`config.mk`:
```
export PLATFORM = asap7
export DESIGN_NAME = mux_scan_ctrl
export DESIGN_NICKNAME = d
export VERILOG_FILES = /design/src/rtl/mux_scan_pkg.sv /design/src/rtl/mux_scan_next_chan.sv /design/src/rtl/mux_scan_ctrl.sv
export SDC_FILE = /design/constraint.sdc
export NUM_CORES = 1
export LEC_CHECK = 0
export ABC_AREA = 1
export BUFFER_PORTS_ARGS = -buffer_cell BUFx2_ASAP7_75t_R
export CAP_MARGIN = 20
export CORE_ASPECT_RATIO = 1.4
export CORE_MARGIN = 2.5
export CORE_UTILIZATION = 55
export CORNER = BC
export CTS_CLUSTER_DIAMETER = 20
export CTS_CLUSTER_SIZE = 12
export DETAILED_ROUTE_END_ITERATION = 8
export PLACE_DENSITY = 0.73
export SLEW_MARGIN = 25
export SYNTH_ARGS = -nofsm -noshare
export SYNTH_HDL_FRONTEND = slang
export SYNTH_SLANG_ARGS = --single-unit
```
`constraint.sdc`:
```
# times in ps, capacitances in fF
create_clock -name clk -period 480 [get_ports clk]
set_input_delay 144 -clock clk [delete_from_list [all_inputs] [get_ports clk]]
set_output_delay 144 -clock clk [all_outputs]
set_load 5 [all_outputs]
```
`src/rtl/mux_scan_pkg.sv`:
```
// Shared types and sizes for the mux scan controller.
package mux_scan_pkg;

   localparam int unsigned NCH   = 4;
   localparam int unsigned SEL_W = 2;

   typedef enum logic [1:0] {
      StIdle,
      StSettle,
      StCapture
   } scan_state_e;

endpackage

```
`src/rtl/mux_scan_next_chan.sv`:
```
// Priority finder: lowest enabled channel strictly above cur_i (cur_i = -1 finds the first).
module mux_scan_next_chan
   import mux_scan_pkg::*;
(
   input  logic [NCH-1:0]          mask_i,
   input  logic signed [SEL_W:0]   cur_i,
   output logic [SEL_W-1:0]        ch_o,
   output logic                    none_o
);

   always_comb begin
      ch_o   = '0;
      none_o = 1'b1;
      for (int k = 0; k < int'(NCH); k++) begin
         if (none_o && mask_i[k] && (k > int'(cur_i))) begin
            ch_o   = SEL_W'(k);
            none_o = 1'b0;
         end
      end
   end

endmodule

```
`src/rtl/mux_scan_ctrl.sv`:
```
// Scans enabled channels of a registered 4:1 mux, samples one bit each and
// hands the assembled frame to a valid/ready consumer, once or continuously.
module mux_scan_ctrl
   import mux_scan_pkg::*;
#(
   parameter int unsigned DWELL_W = 4
) (
   input  logic               clk,
   input  logic               rst,
   input  logic               start,
   input  logic               cont,
   input  logic [3:0]         chan_mask,
   input  logic [DWELL_W-1:0] dwell,
   input  logic               mux_out,
   output logic [1:0]         sel,
   output logic [3:0]         frame,
   output logic               frame_valid,
   input  logic               frame_ready,
   output logic               busy,
   output logic               overrun
);

   scan_state_e        state_q, state_d;
   logic [SEL_W-1:0]   sel_q, sel_d;
   logic [DWELL_W-1:0] cnt_q, cnt_d;
   logic [DWELL_W-1:0] dwell_q, dwell_d;
   logic [NCH-1:0]     mask_q, mask_d;
   logic [NCH-1:0]     buf_q, buf_d;
   logic [NCH-1:0]     frame_q, frame_d;
   logic               valid_q, valid_d;
   logic               busy_q, busy_d;
   logic               ovr_q, ovr_d;
   logic               done_q, done_d;

   logic [NCH-1:0]     first_mask;
   logic [SEL_W-1:0]   first_ch, next_ch;
   logic               first_none, next_none;

   // In IDLE the first channel comes from the live mask; on a continuous restart from the latch.
   assign first_mask = (state_q == StIdle) ? chan_mask : mask_q;

   mux_scan_next_chan u_first (
      .mask_i (first_mask),
      .cur_i  ({(SEL_W + 1){1'b1}}),
      .ch_o   (first_ch),
      .none_o (first_none)
   );

   mux_scan_next_chan u_next (
      .mask_i (mask_q),
      .cur_i  ({1'b0, sel_q}),
      .ch_o   (next_ch),
      .none_o (next_none)
   );

   always_comb begin
      state_d = state_q;
      sel_d   = sel_q;
      cnt_d   = cnt_q;
      dwell_d = dwell_q;
      mask_d  = mask_q;
      buf_d   = buf_q;
      frame_d = frame_q;
      valid_d = valid_q;
      busy_d  = busy_q;
      ovr_d   = ovr_q;
      done_d  = 1'b0;

      unique case (state_q)
         StIdle: begin
            if (start && !busy_q && !first_none) begin
               mask_d  = chan_mask;
               dwell_d = dwell;
               sel_d   = first_ch;
               cnt_d   = dwell;
               busy_d  = 1'b1;
               state_d = StSettle;
            end
         end
         StSettle: begin
            if (cnt_q == '0) begin
               state_d = StCapture;
            end else begin
               cnt_d = cnt_q - 1'b1;
            end
         end
         StCapture: begin
            buf_d[sel_q] = mux_out;
            if (!next_none) begin
               sel_d   = next_ch;
               cnt_d   = dwell_q;
               state_d = StSettle;
            end else begin
               done_d = 1'b1;
               if (cont) begin
                  sel_d   = first_ch;
                  cnt_d   = dwell_q;
                  state_d = StSettle;
               end else begin
                  state_d = StIdle;
               end
            end
         end
         default: state_d = StIdle;
      endcase

      // Frame hand-off happens one edge after the last capture closes.
      if (done_q) begin
         if (!valid_q || frame_ready) begin
            frame_d = buf_q;
            valid_d = 1'b1;
         end else begin
            ovr_d = 1'b1;
         end
         buf_d = '0;
         if (state_q == StIdle) begin
            busy_d = 1'b0;
         end
      end else if (valid_q && frame_ready) begin
         valid_d = 1'b0;
      end
   end

   always_ff @(posedge clk) begin
      if (rst) begin
         state_q <= StIdle;
         sel_q   <= '0;
         cnt_q   <= '0;
         dwell_q <= '0;
         mask_q  <= '0;
         buf_q   <= '0;
         frame_q <= '0;
         valid_q <= 1'b0;
         busy_q  <= 1'b0;
         ovr_q   <= 1'b0;
         done_q  <= 1'b0;
      end else begin
         state_q <= state_d;
         sel_q   <= sel_d;
         cnt_q   <= cnt_d;
         dwell_q <= dwell_d;
         mask_q  <= mask_d;
         buf_q   <= buf_d;
         frame_q <= frame_d;
         valid_q <= valid_d;
         busy_q  <= busy_d;
         ovr_q   <= ovr_d;
         done_q  <= done_d;
      end
   end

   assign sel         = sel_q;
   assign frame       = frame_q;
   assign frame_valid = valid_q;
   assign busy        = busy_q;
   assign overrun     = ovr_q;

endmodule
```
`asap7_excerpts/config.mk`:
```
# Excerpt of asap7/config.mk
# A value set with ?= is a default, which the design's own settings replace.
export DONT_USE_CELLS          = *x1p*_ASAP7* *xp*_ASAP7*
export DONT_USE_CELLS          += SDF* ICG*
export MIN_ROUTING_LAYER       ?= M2
export MIN_CLK_ROUTING_LAYER   ?= M4
export MAX_ROUTING_LAYER       ?= M7
```
`asap7_excerpts/tech.lef`:
```
# Excerpt of asap7/lef/asap7_tech_1x_201209.lef
LAYER M1
  TYPE ROUTING ;
  DIRECTION VERTICAL ;
  PITCH 0.036 ;
  WIDTH 0.018 ;
END M1
LAYER M2
  TYPE ROUTING ;
  DIRECTION HORIZONTAL ;
  WIDTH 0.018 ;
  PITCH 0.045 0.036 ;
END M2
LAYER M3
  TYPE ROUTING ;
  DIRECTION VERTICAL ;
  PITCH 0.036 ;
  WIDTH 0.018 ;
END M3
LAYER M4
  TYPE ROUTING ;
  DIRECTION HORIZONTAL ;
  PITCH 0.048 ;
  WIDTH 0.024 ;
END M4
LAYER M5
  TYPE ROUTING ;
  DIRECTION VERTICAL ;
  PITCH 0.048 ;
  WIDTH 0.024 ;
END M5
LAYER M6
  TYPE ROUTING ;
  DIRECTION HORIZONTAL ;
  PITCH 0.064 ;
  WIDTH 0.032 ;
END M6
LAYER M7
  TYPE ROUTING ;
  DIRECTION VERTICAL ;
  PITCH 0.064 ;
  WIDTH 0.032 ;
  TYPE ROUTING ;
  DIRECTION VERTICAL ;
END M7
# Excerpt of asap7/lef/asap7sc7p5t_28_R_1x_220121a.lef
SITE asap7sc7p5t
  CLASS CORE ;
  SIZE 0.054 BY 0.270 ;
END asap7sc7p5t
```
`asap7_excerpts/setRC.tcl`:
```
# Excerpt of asap7/setRC.tcl
# kohm/um and fF/um, for estimates until the routed wires are extracted.
set_layer_rc -layer M2 -resistance 4.62311E-02 -capacitance 1.84542E-01
set_layer_rc -layer M3 -resistance 3.63251E-02 -capacitance 1.53955E-01
set_layer_rc -layer M4 -resistance 2.03083E-02 -capacitance 1.89434E-01
set_layer_rc -layer M5 -resistance 1.93005E-02 -capacitance 1.71593E-01
set_layer_rc -layer M6 -resistance 1.18619E-02 -capacitance 1.76146E-01
set_layer_rc -layer M7 -resistance 1.25311E-02 -capacitance 1.47030E-01
set_wire_rc -signal -resistance 3.23151E-02 -capacitance 1.73323E-01
set_wire_rc -clock -resistance 5.13971E-02 -capacitance 1.44549E-01
```
`asap7_excerpts/cells.lib`:
```
/* Excerpt of the cell library that the flow read, with its values unchanged. Cells: for some kinds
   of gate, the type with the most total area after synthesis of the first run. Some cells of the
   worst setup path after layout of the first run are included. Some of that path's arcs have their
   delay table, in full. All files have the units and conditions of the first. Everything else is
   left out. */
/* asap7/lib/NLDM/asap7sc7p5t_AO_RVT_FF_nldm_211120.lib.gz */
library (asap7sc7p5t_AO_RVT_FF_nldm_211120) {
  delay_model : table_lookup;
  capacitive_load_unit (1,ff);
  leakage_power_unit : "1pW";
  time_unit : "1ps";
  voltage_unit : "1V";
  nom_temperature : 0;
  nom_voltage : 0.77;
  operating_conditions (PVT_0P77V_0C) {
    process : 1;
    temperature : 0;
    voltage : 0.77;
  }
  cell (AOI21x1_ASAP7_75t_R) {
    area : 0.11664;
    leakage_power () {
      value : 80.7926;
    }
    pin (Y) {
      direction : output;
      function : "(!A1 * !B) + (!A2 * !B)";
    }
    pin (A1) {
      direction : input;
      capacitance : 1.23979;
    }
    pin (A2) {
      direction : input;
      capacitance : 1.08977;
    }
    pin (B) {
      direction : input;
      capacitance : 1.24162;
    }
  }
}
/* asap7/lib/NLDM/asap7sc7p5t_INVBUF_RVT_FF_nldm_220122.lib.gz */
library (asap7sc7p5t_INVBUF_RVT_FF_nldm_211120) {
  lu_table_template (delay_template_7x7_x1) {
    variable_1 : input_net_transition;
    variable_2 : total_output_net_capacitance;
  }
  cell (BUFx2_ASAP7_75t_R) {
    area : 0.0729;
    pin (Y) {
      direction : output;
      function : "A";
      timing () {
        related_pin : "A";
        timing_sense : positive_unate;
        timing_type : combinational;
        cell_rise (delay_template_7x7_x1) {
          index_1 ("5, 10, 20, 40, 80, 160, 320");
          index_2 ("1.44, 2.88, 5.76, 11.52, 23.04, 46.08, 92.16");
          values ( \
            "12.833, 15.1458, 19.2469, 27.0069, 42.2618, 72.6543, 133.354", \
            "14.375, 16.6819, 20.7855, 28.5441, 43.7948, 74.1835, 134.892", \
            "17.1077, 19.4002, 23.4934, 31.2509, 46.5124, 76.8973, 137.61", \
            "20.8177, 23.184, 27.2907, 35.1222, 50.3904, 80.7705, 141.482", \
            "25.6039, 28.1015, 32.3042, 40.0777, 55.4388, 85.8452, 146.558", \
            "31.6728, 34.398, 38.8072, 46.5747, 61.8341, 92.0182, 152.527", \
            "38.4882, 41.6179, 46.4592, 54.3858, 69.8277, 100.137, 160.306" \
          );
        }
      }
    }
    pin (A) {
      direction : input;
      capacitance : 0.577042;
    }
  }
  cell (INVx1_ASAP7_75t_R) {
    area : 0.04374;
    leakage_power () {
      value : 32.6162;
    }
    pin (Y) {
      direction : output;
      function : "!A";
    }
    pin (A) {
      direction : input;
      capacitance : 0.683716;
    }
  }
  cell (INVx3_ASAP7_75t_R) {
    area : 0.0729;
    pin (Y) {
      direction : output;
      function : "!A";
      timing () {
        related_pin : "A";
        timing_sense : negative_unate;
        timing_type : combinational;
        cell_rise (delay_template_7x7_x1) {
          index_1 ("5, 10, 20, 40, 80, 160, 320");
          index_2 ("1.44, 2.88, 5.76, 11.52, 23.04, 46.08, 92.16");
          values ( \
            "4.33433, 5.65107, 8.23892, 13.3623, 23.5217, 43.7981, 84.3737", \
            "5.52383, 7.24391, 9.95335, 15.153, 25.1597, 45.4934, 86.1484", \
            "7.22276, 9.47072, 13.0249, 18.538, 28.7518, 48.9035, 89.4119", \
            "9.57215, 12.661, 17.4437, 24.6843, 35.7871, 55.9873, 96.3347", \
            "12.9264, 17.0005, 23.4641, 32.9358, 47.7739, 70.1984, 110.854", \
            "17.9092, 23.2924, 31.8372, 44.9038, 64.3855, 94.2093, 139.247", \
            "25.3584, 32.4478, 43.6872, 61.1956, 87.5443, 127.245, 186.824" \
          );
        }
      }
    }
    pin (A) {
      direction : input;
      capacitance : 1.95945;
    }
  }
}
/* asap7/lib/NLDM/asap7sc7p5t_OA_RVT_FF_nldm_211120.lib.gz */
library (asap7sc7p5t_OA_RVT_FF_nldm_211120) {
  cell (OAI21x1_ASAP7_75t_R) {
    area : 0.11664;
    leakage_power () {
      value : 91.5746;
    }
    pin (Y) {
      direction : output;
      function : "(!A1 * !A2) + (!B)";
    }
    pin (A1) {
      direction : input;
      capacitance : 1.23921;
    }
    pin (A2) {
      direction : input;
      capacitance : 1.07892;
    }
    pin (B) {
      direction : input;
      capacitance : 1.37889;
    }
  }
}
/* asap7/lib/NLDM/asap7sc7p5t_SIMPLE_RVT_FF_nldm_211120.lib.gz */
library (asap7sc7p5t_SIMPLE_RVT_FF_nldm_250407) {
  cell (NAND3x1_ASAP7_75t_R) {
    area : 0.16038;
    cell_leakage_power : 109.163;
    leakage_power () {
      value : 109.163;
    }
    pin (Y) {
      direction : output;
      function : "(!A) + (!B) + (!C)";
    }
    pin (A) {
      direction : input;
      capacitance : 1.42068;
    }
    pin (B) {
      direction : input;
      capacitance : 1.38196;
    }
    pin (C) {
      direction : input;
      capacitance : 1.33341;
    }
  }
}
/* asap7/lib/NLDM/asap7sc7p5t_SEQ_RVT_FF_nldm_220123.lib */
library (asap7sc7p5t_SEQ_RVT_FF_nldm_220123) {
  lu_table_template (delay_template_7x7) {
    variable_1 : input_net_transition;
    variable_2 : total_output_net_capacitance;
  }
  cell (DFFHQNx1_ASAP7_75t_R) {
    area : 0.2916;
    leakage_power () {
      value : 150.698;
    }
    pin (QN) {
      direction : output;
      function : "IQN";
      timing () {
        related_pin : "CLK";
        timing_sense : non_unate;
        timing_type : rising_edge;
        cell_fall (delay_template_7x7) {
          index_1 ("5, 10, 20, 40, 80, 160, 320");
          index_2 ("0.72, 1.44, 2.88, 5.76, 11.52, 23.04, 46.08");
          values ( \
            "32.221, 35.789, 41.5655, 50.4255, 65.2031, 92.4605, 145.878", \
            "33.746, 37.3171, 43.095, 51.954, 66.7169, 93.9906, 147.409", \
            "36.461, 40.0331, 45.8049, 54.6668, 69.46, 96.7046, 150.123", \
            "40.3932, 43.9543, 49.7248, 58.5865, 73.3693, 100.627, 154.045", \
            "45.564, 49.1282, 54.8955, 63.7651, 78.5317, 105.809, 159.231", \
            "52.3004, 55.8437, 61.6145, 70.4879, 85.2735, 112.537, 165.966", \
            "60.604, 64.1543, 69.9242, 78.7897, 93.5819, 120.861, 174.31" \
          );
        }
      }
    }
    pin (CLK) {
      direction : input;
      capacitance : 0.52201;
    }
    pin (D) {
      direction : input;
      capacitance : 0.62135;
    }
    ff (IQN,IQNN) {
      clocked_on : "CLK";
      next_state : "!D";
    }
  }
}
```
Cells and area after synthesis of the first run, for the excerpt's cell types
- instances and area (library cell ; number ; total area (um^2)):
    DFFHQNx1 ; 28 ; 8.165
    AOI21x1 ; 23 ; 2.683
    OAI21x1 ; 16 ; 1.866
    NAND3x1 ; 11 ; 1.764
    INVx1 ; 32 ; 1.400
    BUFx2 ; 3 ; 0.219
    INVx3 ; 2 ; 0.146
    other types (25) ; 87 ; 9.623
    total ; 202 ; 25.865

Cell delays on the worst setup path of the routed design of the first run
With extracted wires. A load is pins plus wire; the timer also models wire resistance, so a delay can differ from the table's value at that load.
- path kind: register to output
- launch clock arrival: 37.6 ps
- arcs (library cell ; arc ; edges ; input wire delay (ps) ; slew at the input (ps) ; fanout ; load (fF) ; cell delay (ps)):
    DFFHQNx1 ; CLK->QN ; rise->fall ; 0.0 ; 33.9 ; 5 ; 4.74 ; 54.1
    INVx3 ; A->Y ; fall->rise ; 0.4 ; 35.4 ; 8 ; 7.44 ; 18.2
    BUFx2 ; A->Y ; rise->rise ; 0.5 ; 24.0 ; 1 ; 5.25 ; 23.2
- arrival: 134.7 ps
- required time: 336.0 ps
- setup slack: 201.3 ps

==> results of run 1 <==
[logic make-up (layout without fill, tap and decap cells)]
family	count (synthesis)	in the layout	share of synthesized area
xor gates and xnor gates	2	2	0.0124
AOI/OAI and AO/OA	64	64	0.291
buffers and inverters	46	62	0.118
DFF	28	28	0.316
and+or+nand+nor	62	62	0.263
[routing by layer]
metal  routed length, um  global-route usage  vias up
M4                    38              0.0172       10
M2                   165              0.0805      864
M6                     0                   0        0
M7                     0                   0        -
M1                     -                   -      704
M5                    20              0.0148        0
M3                   212              0.0764       55
[layout make-up]
| type | instances | area share |
|---|---|---|
| well taps | 58 | 0.0602 |
| repair buffers | 22 | 0.0571 |
| inverters | 37 | 0.0623 |
| clock buffers | 3 | 0.00779 |
| multi-input cells | 128 | 0.522 |
| flip-flops and latches | 28 | 0.291 |
[Yosys cell counts, types with 3 or more instances]
library cell and n:
INVx1 32, DFFHQNx1 28, AOI21x1 23, OAI21x1 16, NAND2x1 12, NOR2x1 12
NAND3x1 11, AND3x1 8, OA211x2 8, OA21x2 6, NAND2x2 5, AO21x1 4
OR4x1 4, AND2x2 3, AOI211x1 3, BUFx2 3, BUFx6f 3
[worst max path at each step]
stage / depth (start not counted) / to / startpoint / slack (ps)
floorplan: 7 / state_q[0] / chan_mask[1] / 219
global placement: 8 / dwell_q[1] / chan_mask[3] / 190
detailed placement: 8 / dwell_q[1] / chan_mask[3] / 186
CTS: 2 / sel[1] / sel[1] / 201
global route: 2 / sel[0] / sel[0] / 196
finish: 2 / sel[0] / sel[0] / 201
[report_power, final]
| part | total, mW | internal, mW | switching, mW |
|---|---|---|---|
| registers | 0.168 | 0.130 | 0.0382 |
| logic | 0.259 | 0.0949 | 0.164 |
| clock network | 0.0345 | 0.00865 | 0.0258 |
[stage by stage]
| stage | utilization | hold WS (ps) | instances |
|---|---|---|---|
| after floorplan | - | 36.2 | 202 |
| after global placement | 0.622 | 37.5 | 273 |
| after detailed placement | 0.622 | 37.9 | 273 |
| after CTS | 0.627 | 39.4 | 276 |
| after global routing | 0.627 | 40.5 | 276 |
| final | 0.627 | 38.7 | 276 |
[sequential cells by signal, summed over array words and instances, names as in the netlist]
register	flops
cnt_q	4
buf_q	4
mask_q	4
overrun	1
frame	4
sel	2
dwell_q	4
frame_valid	1
busy	1
done_q	1
state_q	2
[critical path: cells and delay by family (launching register included)]
| kind | cells | cell delay, ps |
|---|---|---|
| buf+inv | 2 | 41 |
| flops | 1 | 54 |
==> summary.md, run 1 <==
| Metric | Value |
|---|---|
| Status | finished clean |
| Min-delay src | mask_q[0] |
| Hold depth | 1 |
| Filler cell count | 247 |
| Endpoints failing setup | 0 |
| Top FF cell, synth | DFFHQNx1 |
| Final Cell Area | 28.1 um^2 |
| Final setup margin | 201 ps |
| Die area | 142 um^2 |
| Leakage | 15.8 nW |
| Hold Path End | mask_q[0] |
| Sequential element share of the synthesized area | 0.316 |
| Root Buffer | BUFx2 |
| Reg-to-Reg Start | state_q[0] |
| TritonCTS Buffers | 3 |
| Max Cap Violations | 0 |
| Cell taking the most area after synthesis | DFFHQNx1 |
| Multi-input gate area | 14.7 um^2 |
| Final period util | 0.581 |
| Die width | 10.8 um |
| Register clock-pin slew on the reported worst setup and hold paths | 34 ps |
| Top cells by area, synth | DFFHQNx1, AOI21x1, OAI21x1 |
| Worst-path fanout max | 8 |
| # IOs | 23 |
| Number of diodes | 0 |
| Max incr delay on CP | 54 ps |
| Drt total wl | 436 um |
| Power after layout | 0.462 mW |
| Worst vdd ir | 0.00493 V |
| Average routed wire per standard cell | 1.58 um |
| Synthesized area per cell | 0.128 um^2 |
| DR iter-0 viols | 23 |
| Worst Setup End Kind | output port |
| Pins Over Slew Limit | 0 |
| Flops & latches, synth | 28 |
| R2R cell count | 7 |
| Proportion of layout cells with a drive suffix above 1 | 0.271 |
| Type of the worst min-delay path | reg2reg |
| CP cell instances | INVx3 > BUFx2 |
| Number of global-route vias before repair | 1669 |
| Power Dens Cells | 16500 mW/mm^2 |
| Post-Syn Area | 25.9 um^2 |
| Setup TNS | 0 ps |
| R2R Setup Slk | 215 ps |
| RR Endpoint | cnt_q[3] |
| Worst clock skew | 3.94 ps |
| Worst slew pin tran | 134 ps |
| Clk sinks | 28 |
| CP required | 336 ps |
| Insertion delay to the later sink of the worst-skew pair | 38 ps |
| Via density | 5.92 |
| DP Area | 27.9 um^2 |
| Most common cell after layout, fill and taps aside | INVx1 |
| Placement Setup Slack | 186 ps |
| First-pass GRT wire length | 731 um |
| Slew margin rel. | 0.581 |
| Post-DRT Antenna Nets | 0 |
| Total grt overflow | 0 |
| DP HPWL | 365 um |
| Placer Congestion | 0.506 |
| Post-CTS Repair Setup Buffers | 0 |
| Unrepaired setup endpoints after global routing | no |
| Die H | 13.1 um |
| Synthesized net count | 216 |
| Via Count | 1633 |
| Core Area | 44.8 um^2 |
| Register area | 8.16 um^2 |
| Critical path class | reg2out |
| Number of core rows | 29 |
| DR pass1 iterations | 3 |
| Startpoint types | flip-flop |
| Synth Instances | 202 |
| Layout Area Growth over Synthesis | 8.57% |
| Drc violations | 0 |
| Minimum clock period | 279 ps |
| Post-CTS Hold Fix Bufs | 0 |
| Slowest-stage cell, CP | DFFHQNx1 |
| Warnings from Yosys | 1 |
| Endpoints failing hold | 0 |
| Synth cell types | 32 |
| Port bufs | 22 |
| Starting Density | 0.577 |
| Post_cts resized | 0 |
| Clk buf depth | 2 |
| Maximum level of the CTS H-tree | 1 |
| Critical path arrival | 135 ps |
| Max frequency | 3590 MHz |
| Largest net degree at the start of global routing | 16 |
| Yosys top cell area share | 0.316 |
| Async S/R FF share, synth | 0 |
| CTS tree | done |
| Final #Nets | 234 |
| Commonest non-fill, non-tap cells in the layout | INVx1, DFFHQNx1, BUFx2 |
| Total track usage | 0.0389 |
Power figures use the tool's default switching activity.
==> run 2: changes to the inputs <==
--- a/config.mk
+++ b/config.mk
@@ -10,12 +10,12 @@
 export CAP_MARGIN = 20
 export CORE_ASPECT_RATIO = 1.4
 export CORE_MARGIN = 2.5
-export CORE_UTILIZATION = 55
+export CORE_UTILIZATION = 53
 export CORNER = BC
 export CTS_CLUSTER_DIAMETER = 20
 export CTS_CLUSTER_SIZE = 12
 export DETAILED_ROUTE_END_ITERATION = 8
-export PLACE_DENSITY = 0.73
+export PLACE_DENSITY = 0.74
 export SLEW_MARGIN = 25
 export SYNTH_ARGS = -nofsm -noshare
 export SYNTH_HDL_FRONTEND = slang
==> constraint.sdc (replaced) <==
# times in ps, capacitances in fF
create_clock -name clk -period 250 [get_ports clk]
set_input_delay 75 -clock clk [delete_from_list [all_inputs] [get_ports clk]]
set_output_delay 75 -clock clk [all_outputs]
set_load 5 [all_outputs]
==> run 2 against run 1 <==
- sequential power rose by 73%
- cell count rose by 1.1%
- power rose by 93%
- register-to-register slack got worse by 190 ps
- sequential share of layout area fell by 0.27 points
- clock skew fell by 0.26 ps
- die area rose by 2.2%
- setup slack got worse by 170 ps
- first-iteration DRC count rose by 120%
- non-clock buffer count rose by 3
- highest routed layer unchanged
==> summary.md, run 2 (synthesis gave the netlist of run 1 again) <==
| Metric | Value |
|---|---|
| DR WL M4 | 28 um (-26%) |
| Post-CTS Repair Setup Buffers | 0 (unchanged) |
| # IOs | 23 (unchanged) |
| Starting Density | 0.566 (-0.0107) |
| Drc violations | 0 (unchanged) |
| First-pass GRT wire length | 748 um (+2.3%) |
| Post-CTS Hold Fix Bufs | 0 (unchanged) |
| DP HPWL | 380 um (+4.2%) |
| Placement Setup Slack | 29.5 ps (-157 ps) |
| Hold depth | 1 (unchanged) |
| Leakage | 16.1 nW (+1.9%) |
| Pins Over Slew Limit | 0 (unchanged) |
| R2R cell count | 9 (+2) |
| Clock power frac | 0.074 (about the same) |
| CTS tree | done |
| Worst Setup End Kind | flip-flop |
| TritonCTS Buffers | 3 (unchanged) |
| Maximum level of the CTS H-tree | 1 (unchanged) |
| Number of core rows | 29 (unchanged) |
| Max incr delay on CP | 39 ps (-15 ps) |
| Number of global-route vias before repair | 1673 (+0.24%) |
| Critical Path Stages | 9 (+7) |
| Worst clock skew | 3.67 ps (-0.261 ps) |
| Type of the worst min-delay path | reg2reg |
| DR iter-0 viols | 51 (+120%) |
| Core Area | 45.7 um^2 (+1.9%) |
| Critical path arrival | 255 ps (+121 ps) |
| Post_cts resized | 0 (unchanged) |
| Max frequency | 4510 MHz |
| Commonest non-fill, non-tap cells in the layout | INVx1, DFFHQNx1, BUFx2 |
| Register clock-pin slew on the reported worst setup and hold paths | 34 ps (about the same) |
| Final setup margin | 28.2 ps (-173 ps) |
| Crit-path leading delay family | simple AND/OR/NAND/NOR gates |
| Drt total wl | 448 um (+2.8%) |
| M3 wire len | 228 um (+7.5%) |
| Startpoint types | flip-flop |
| Internal power component | 0.451 mW (+93%) |
| Sequential power share | 0.326 (-0.039) |
| Endpoints failing setup | 0 (unchanged) |
| Die H | 13.3 um (+1.2%) |
| Total track usage | 0.0386 (-0.000256) |
| CP cell instances | BUFx3 > NAND2x2 > INVx3 > OAI21x1 > NOR2x1 > AOI21x1 > NAND2x2 > AOI21x1 > OA21x2 |
| Critical path class | reg2reg |
| Worst slew pin tran | 80.2 ps (-53.7 ps) |
| Via Count | 1656 (+1.4%) |
| Total grt overflow | 0 (unchanged) |
| Port bufs | 22 (unchanged) |
| Endpoints failing hold | 0 (unchanged) |
| Filler cell count | 256 (+3.6%) |
| Switching Share | 0.494 (about the same) |
| Number of diodes | 0 (unchanged) |
| Proportion of layout cells with a drive suffix above 1 | 0.281 (+0.00990) |
| Combinational Power Share | 0.600 (+0.039) |
| Setup TNS | 0 ps (unchanged) |
| Average routed wire per standard cell | 1.61 um (+1.6%) |
| Die area | 145 um^2 (+2.2%) |
| Root Buffer | BUFx2 |
| DR pass1 iterations | 4 (+1) |
| Insertion delay to the later sink of the worst-skew pair | 38 ps (about the same) |
| Post-DRT Antenna Nets | 0 (unchanged) |
| Clk buf depth | 2 (unchanged) |
| Placer Congestion | 0.500 (-1.1%) |
| Clk sinks | 28 (unchanged) |
| CP required | 283 ps (-53 ps) |
| Status | finished clean |
| Most common cell after layout, fill and taps aside | INVx1 |
| Minimum clock period | 222 ps |
| Buf/Inv on CP | 2 (unchanged) |
| Power Dens Cells | 31400 mW/mm^2 (+91%) |
| Final #Nets | 237 (+1.3%) |
| Unrepaired setup endpoints after global routing | no |
| Slowest-stage cell, CP | DFFHQNx1 |
| Layout Area Growth over Synthesis | 9.58% |
| Final period util | 0.887 |
| Worst-path fanout max | 15 (+7) |
| M2 wire length | 173 um (+4.8%) |
| Worst vdd ir | 0.0117 V (+140%) |
| Die width | 10.9 um (+1.0%) |
| Max Cap Violations | 0 (unchanged) |
| Slew margin rel. | 0.749 (+0.168) |
| Largest net degree at the start of global routing | 16 (unchanged) |
| Power after layout | 0.891 mW (+93%) |
| Via density | 5.94 (+0.32%) |
| Switching power of the nets | 0.440 mW (+93%) |
run 2: stage by stage:
stage	util	hold slack [ps]	instance area (um^2)	instances
after global routing	0.621	40.4	28.3	279
final	0.621	38.5	28.3	279
after floorplan	-	36.2	25.9	202
after CTS	0.621	39.2	28.3	279
after global placement	0.616	37.5	28.1	276
after detailed placement	0.616	37.9	28.1	276
run 2: power by group through the flow:
stage	clock [mW]	sequential, mW	combinational (mW)
final	0.0660	0.291	0.534
after detailed placement	0	0.299	0.536
after global placement	0	0.298	0.528
after floorplan	0	0.298	0.522
after global routing	0.0711	0.294	0.560
after CTS	0.0662	0.291	0.537
run 2: final cells by class:
class | count | area, um^2 | area share
Multi-Input combinational cell | 128 | 14.7 | 0.517
Sequential cell | 28 | 8.16 | 0.288
Timing Repair Buffer | 25 | 1.87 | 0.0658
Inverter | 37 | 1.75 | 0.0617
Tap cell | 58 | 1.69 | 0.0597
Clock buffer | 3 | 0.219 | 0.00772
run 2: worst paths after layout:
kind / slack [ps] / end / startpoint
max: 28 / dwell_q[1] / state_q[0]
min: 38 / mask_q[0] / mask_q[0]
max reg2reg: 28 / dwell_q[1] / state_q[0]
min reg2reg: 38 / mask_q[0] / mask_q[0]
run 2: routing by layer:
metal  share of wire  vias up  track usage
M1                 -      710            -
M2              0.39      886       0.0771
M3              0.51       49       0.0821
M4             0.063       11       0.0136
M5             0.038        0       0.0130
M6                 0        0            0
M7                 0        -            0
==> run 3: changes to the inputs <==
--- a/config.mk
+++ b/config.mk
@@ -15,6 +15,7 @@
 export CTS_CLUSTER_DIAMETER = 20
 export CTS_CLUSTER_SIZE = 12
 export DETAILED_ROUTE_END_ITERATION = 8
+export MAX_ROUTING_LAYER = M5
 export PLACE_DENSITY = 0.74
 export SLEW_MARGIN = 25
 export SYNTH_ARGS = -nofsm -noshare
==> constraint.sdc (replaced) <==
# times in ps, capacitances in fF
create_clock -name clk -period 250 [get_ports clk]
set_input_delay 75 -clock clk [delete_from_list [all_inputs] [get_ports clk]]
set_output_delay 75 -clock clk [all_outputs]
set_load 0.5 [all_outputs]
==> run 3 against run 2 <==
- die area stayed put
- sequential power hardly changed
- highest routed layer unchanged
- register-to-register slack is essentially flat
- clock power is 16% higher
- cell count up 0.36%
- maximum frequency fell by 0.20%
- sequential cell count is the same
==> summary.md, run 3 (synthesis gave the netlist of run 1 again) <==
| Metric | Value |
|---|---|
| Status | finished clean |
| Post-CTS Hold Fix Bufs | 0 (unchanged) |
| Average routed wire per standard cell | 1.61 um (about the same) |
| Endpoints failing hold | 0 (unchanged) |
| Placer Congestion | 0.497 (-0.52%) |
| Total grt overflow | 0 (unchanged) |
| Maximum level of the CTS H-tree | 1 (unchanged) |
| Leakage | 16.2 nW (+0.54%) |
| Pins Over Slew Limit | 0 (unchanged) |
| Register area | 8.16 um^2 (unchanged) |
| Endpoints failing setup | 0 (unchanged) |
| Critical path class | reg2reg |
| Max frequency | 4500 MHz (-0.20%) |
| Post-CTS Repair Setup Buffers | 0 (unchanged) |
| Worst clock skew | 3.97 ps (+0.296 ps) |
| M3 wire len | 226 um (-0.88%) |
| CP required | 284 ps (about the same) |
| M2 wire length | 169 um (-2.3%) |
| Worst-path fanout max | 15 (unchanged) |
| DR iter-0 viols | 27 (-47%) |
| Post-DRT Antenna Nets | 0 (unchanged) |
| Via Count | 1683 (+1.6%) |
| Largest net degree at the start of global routing | 16 (unchanged) |
| Insertion delay to the later sink of the worst-skew pair | 39 ps (about the same) |
| Startpoint types | flip-flop |
| Multi-input gate area | 14.7 um^2 (unchanged) |
| Minimum clock period | 222 ps (+0.435 ps) |
| Root Buffer | BUFx2 |
| Die H | 13.3 um (unchanged) |
| Core Util, Final | 0.623 (+0.00255) |
| Number of diodes | 0 (unchanged) |
| DR pass1 iterations | 3 (-1) |
| Port bufs | 22 (unchanged) |
| DR WL M4 | 37 um (+32%) |
| Starting Density | 0.566 (unchanged) |
| Drc violations | 0 (unchanged) |
| Max Cap Violations | 0 (unchanged) |
| Commonest non-fill, non-tap cells in the layout | INVx1, DFFHQNx1, BUFx2 |
| DP HPWL | 380 um (unchanged) |
| Final #Nets | 237 (unchanged) |
| Proportion of layout cells with a drive suffix above 1 | 0.284 (+0.00324) |
| Number of core rows | 29 (unchanged) |
| Critical path arrival | 256 ps (about the same) |
| Slew margin rel. | 0.748 (-0.000928) |
| TritonCTS Buffers | 3 (unchanged) |
| Power Dens Cells | 31100 mW/mm^2 (-1.1%) |
| Filler cell count | 269 (+5.1%) |
| CTS tree | done |
| Drt total wl | 450 um (+0.45%) |
| Most common cell after layout, fill and taps aside | INVx1 |
| Clk buf depth | 2 (unchanged) |
| Die area | 145 um^2 (unchanged) |
| First-pass GRT wire length | 765 um (+2.3%) |
| Unrepaired setup endpoints after global routing | no |
| Die width | 10.9 um (unchanged) |
| Worst Setup End Kind | flip-flop |
| Register clock-pin slew on the reported worst setup and hold paths | 35 ps (about the same) |
| # IOs | 23 (unchanged) |
| Total track usage | 0.0508 (+0.0121) |
| Final period util | 0.889 (+0.00174) |
| Worst slew pin tran | 80.5 ps (+0.297 ps) |
| Clk sinks | 28 (unchanged) |
| Worst vdd ir | 0.0123 V (+5.5%) |
| Setup TNS | 0 ps (unchanged) |
| Layout Area Growth over Synthesis | 10.0% |
| Post_cts resized | 0 (unchanged) |
| Type of the worst min-delay path | reg2reg |
| Via density | 6.01 (+1.3%) |
| Core Area | 45.7 um^2 (unchanged) |
| Number of global-route vias before repair | 1724 (+3.0%) |
-- run 3: layout make-up --
class | count | area share
clock buffers | 4 | 0.0118
inverters | 37 | 0.0615
multi-input cells | 128 | 0.515
flip-flops and latches | 28 | 0.287
well taps | 58 | 0.0594
repair buffers | 25 | 0.0656
-- run 3: routing by layer --
metal | vias to the layer above | global-route usage | share of wire
M4 | 12 | 0.0150 | 0.082
M5 | 0 | 0.0128 | 0.036
M6 | 0 | - | 0
M7 | - | - | 0
M3 | 60 | 0.0815 | 0.50
M1 | 711 | - | -
M2 | 900 | 0.0790 | 0.38
-- run 3: worst paths after layout --
kind | startpoint | endpoint | slack, ps | depth (start not counted)
max | state_q[0] | dwell_q[1] | 28 | 9
min | mask_q[0] | mask_q[0] | 39 | 1
max reg2reg | state_q[0] | dwell_q[1] | 28 | 9
min reg2reg | mask_q[0] | mask_q[0] | 39 | 1
-- run 3: report_power, final --
group	total (mW)	internal, mW	leakage [nW]	switching, mW
clock network	0.0765	0.0261	0.217	0.0504
logic	0.518	0.184	11.4	0.334
registers	0.291	0.250	4.57	0.0407
-- run 3: critical path, stage by stage, from the launching register on --
cell      delay, ps
DFFHQNx1         39
BUFx3            28
NAND2x2          26
INVx3            16
OAI21x1          13
NOR2x1           11
AOI21x1          17
NAND2x2          27
AOI21x1          14
OA21x2           17
-- run 3: metrics by stage --
stage          hold WS [ps]  instance area (um^2)  setup WS (ps)  instances  power [mW]
2_1_floorplan          36.2                  25.9           50.3        202       0.804
3_3_place_gp           37.6                  28.1           32.0        276       0.809
3_5_place_dp           37.9                  28.1           29.2        276       0.818
4_1_cts                39.3                  28.5           31.1        280       0.890
5_1_grt                40.6                  28.5           22.1        280       0.919
6_report               38.6                  28.5           27.7        280       0.885
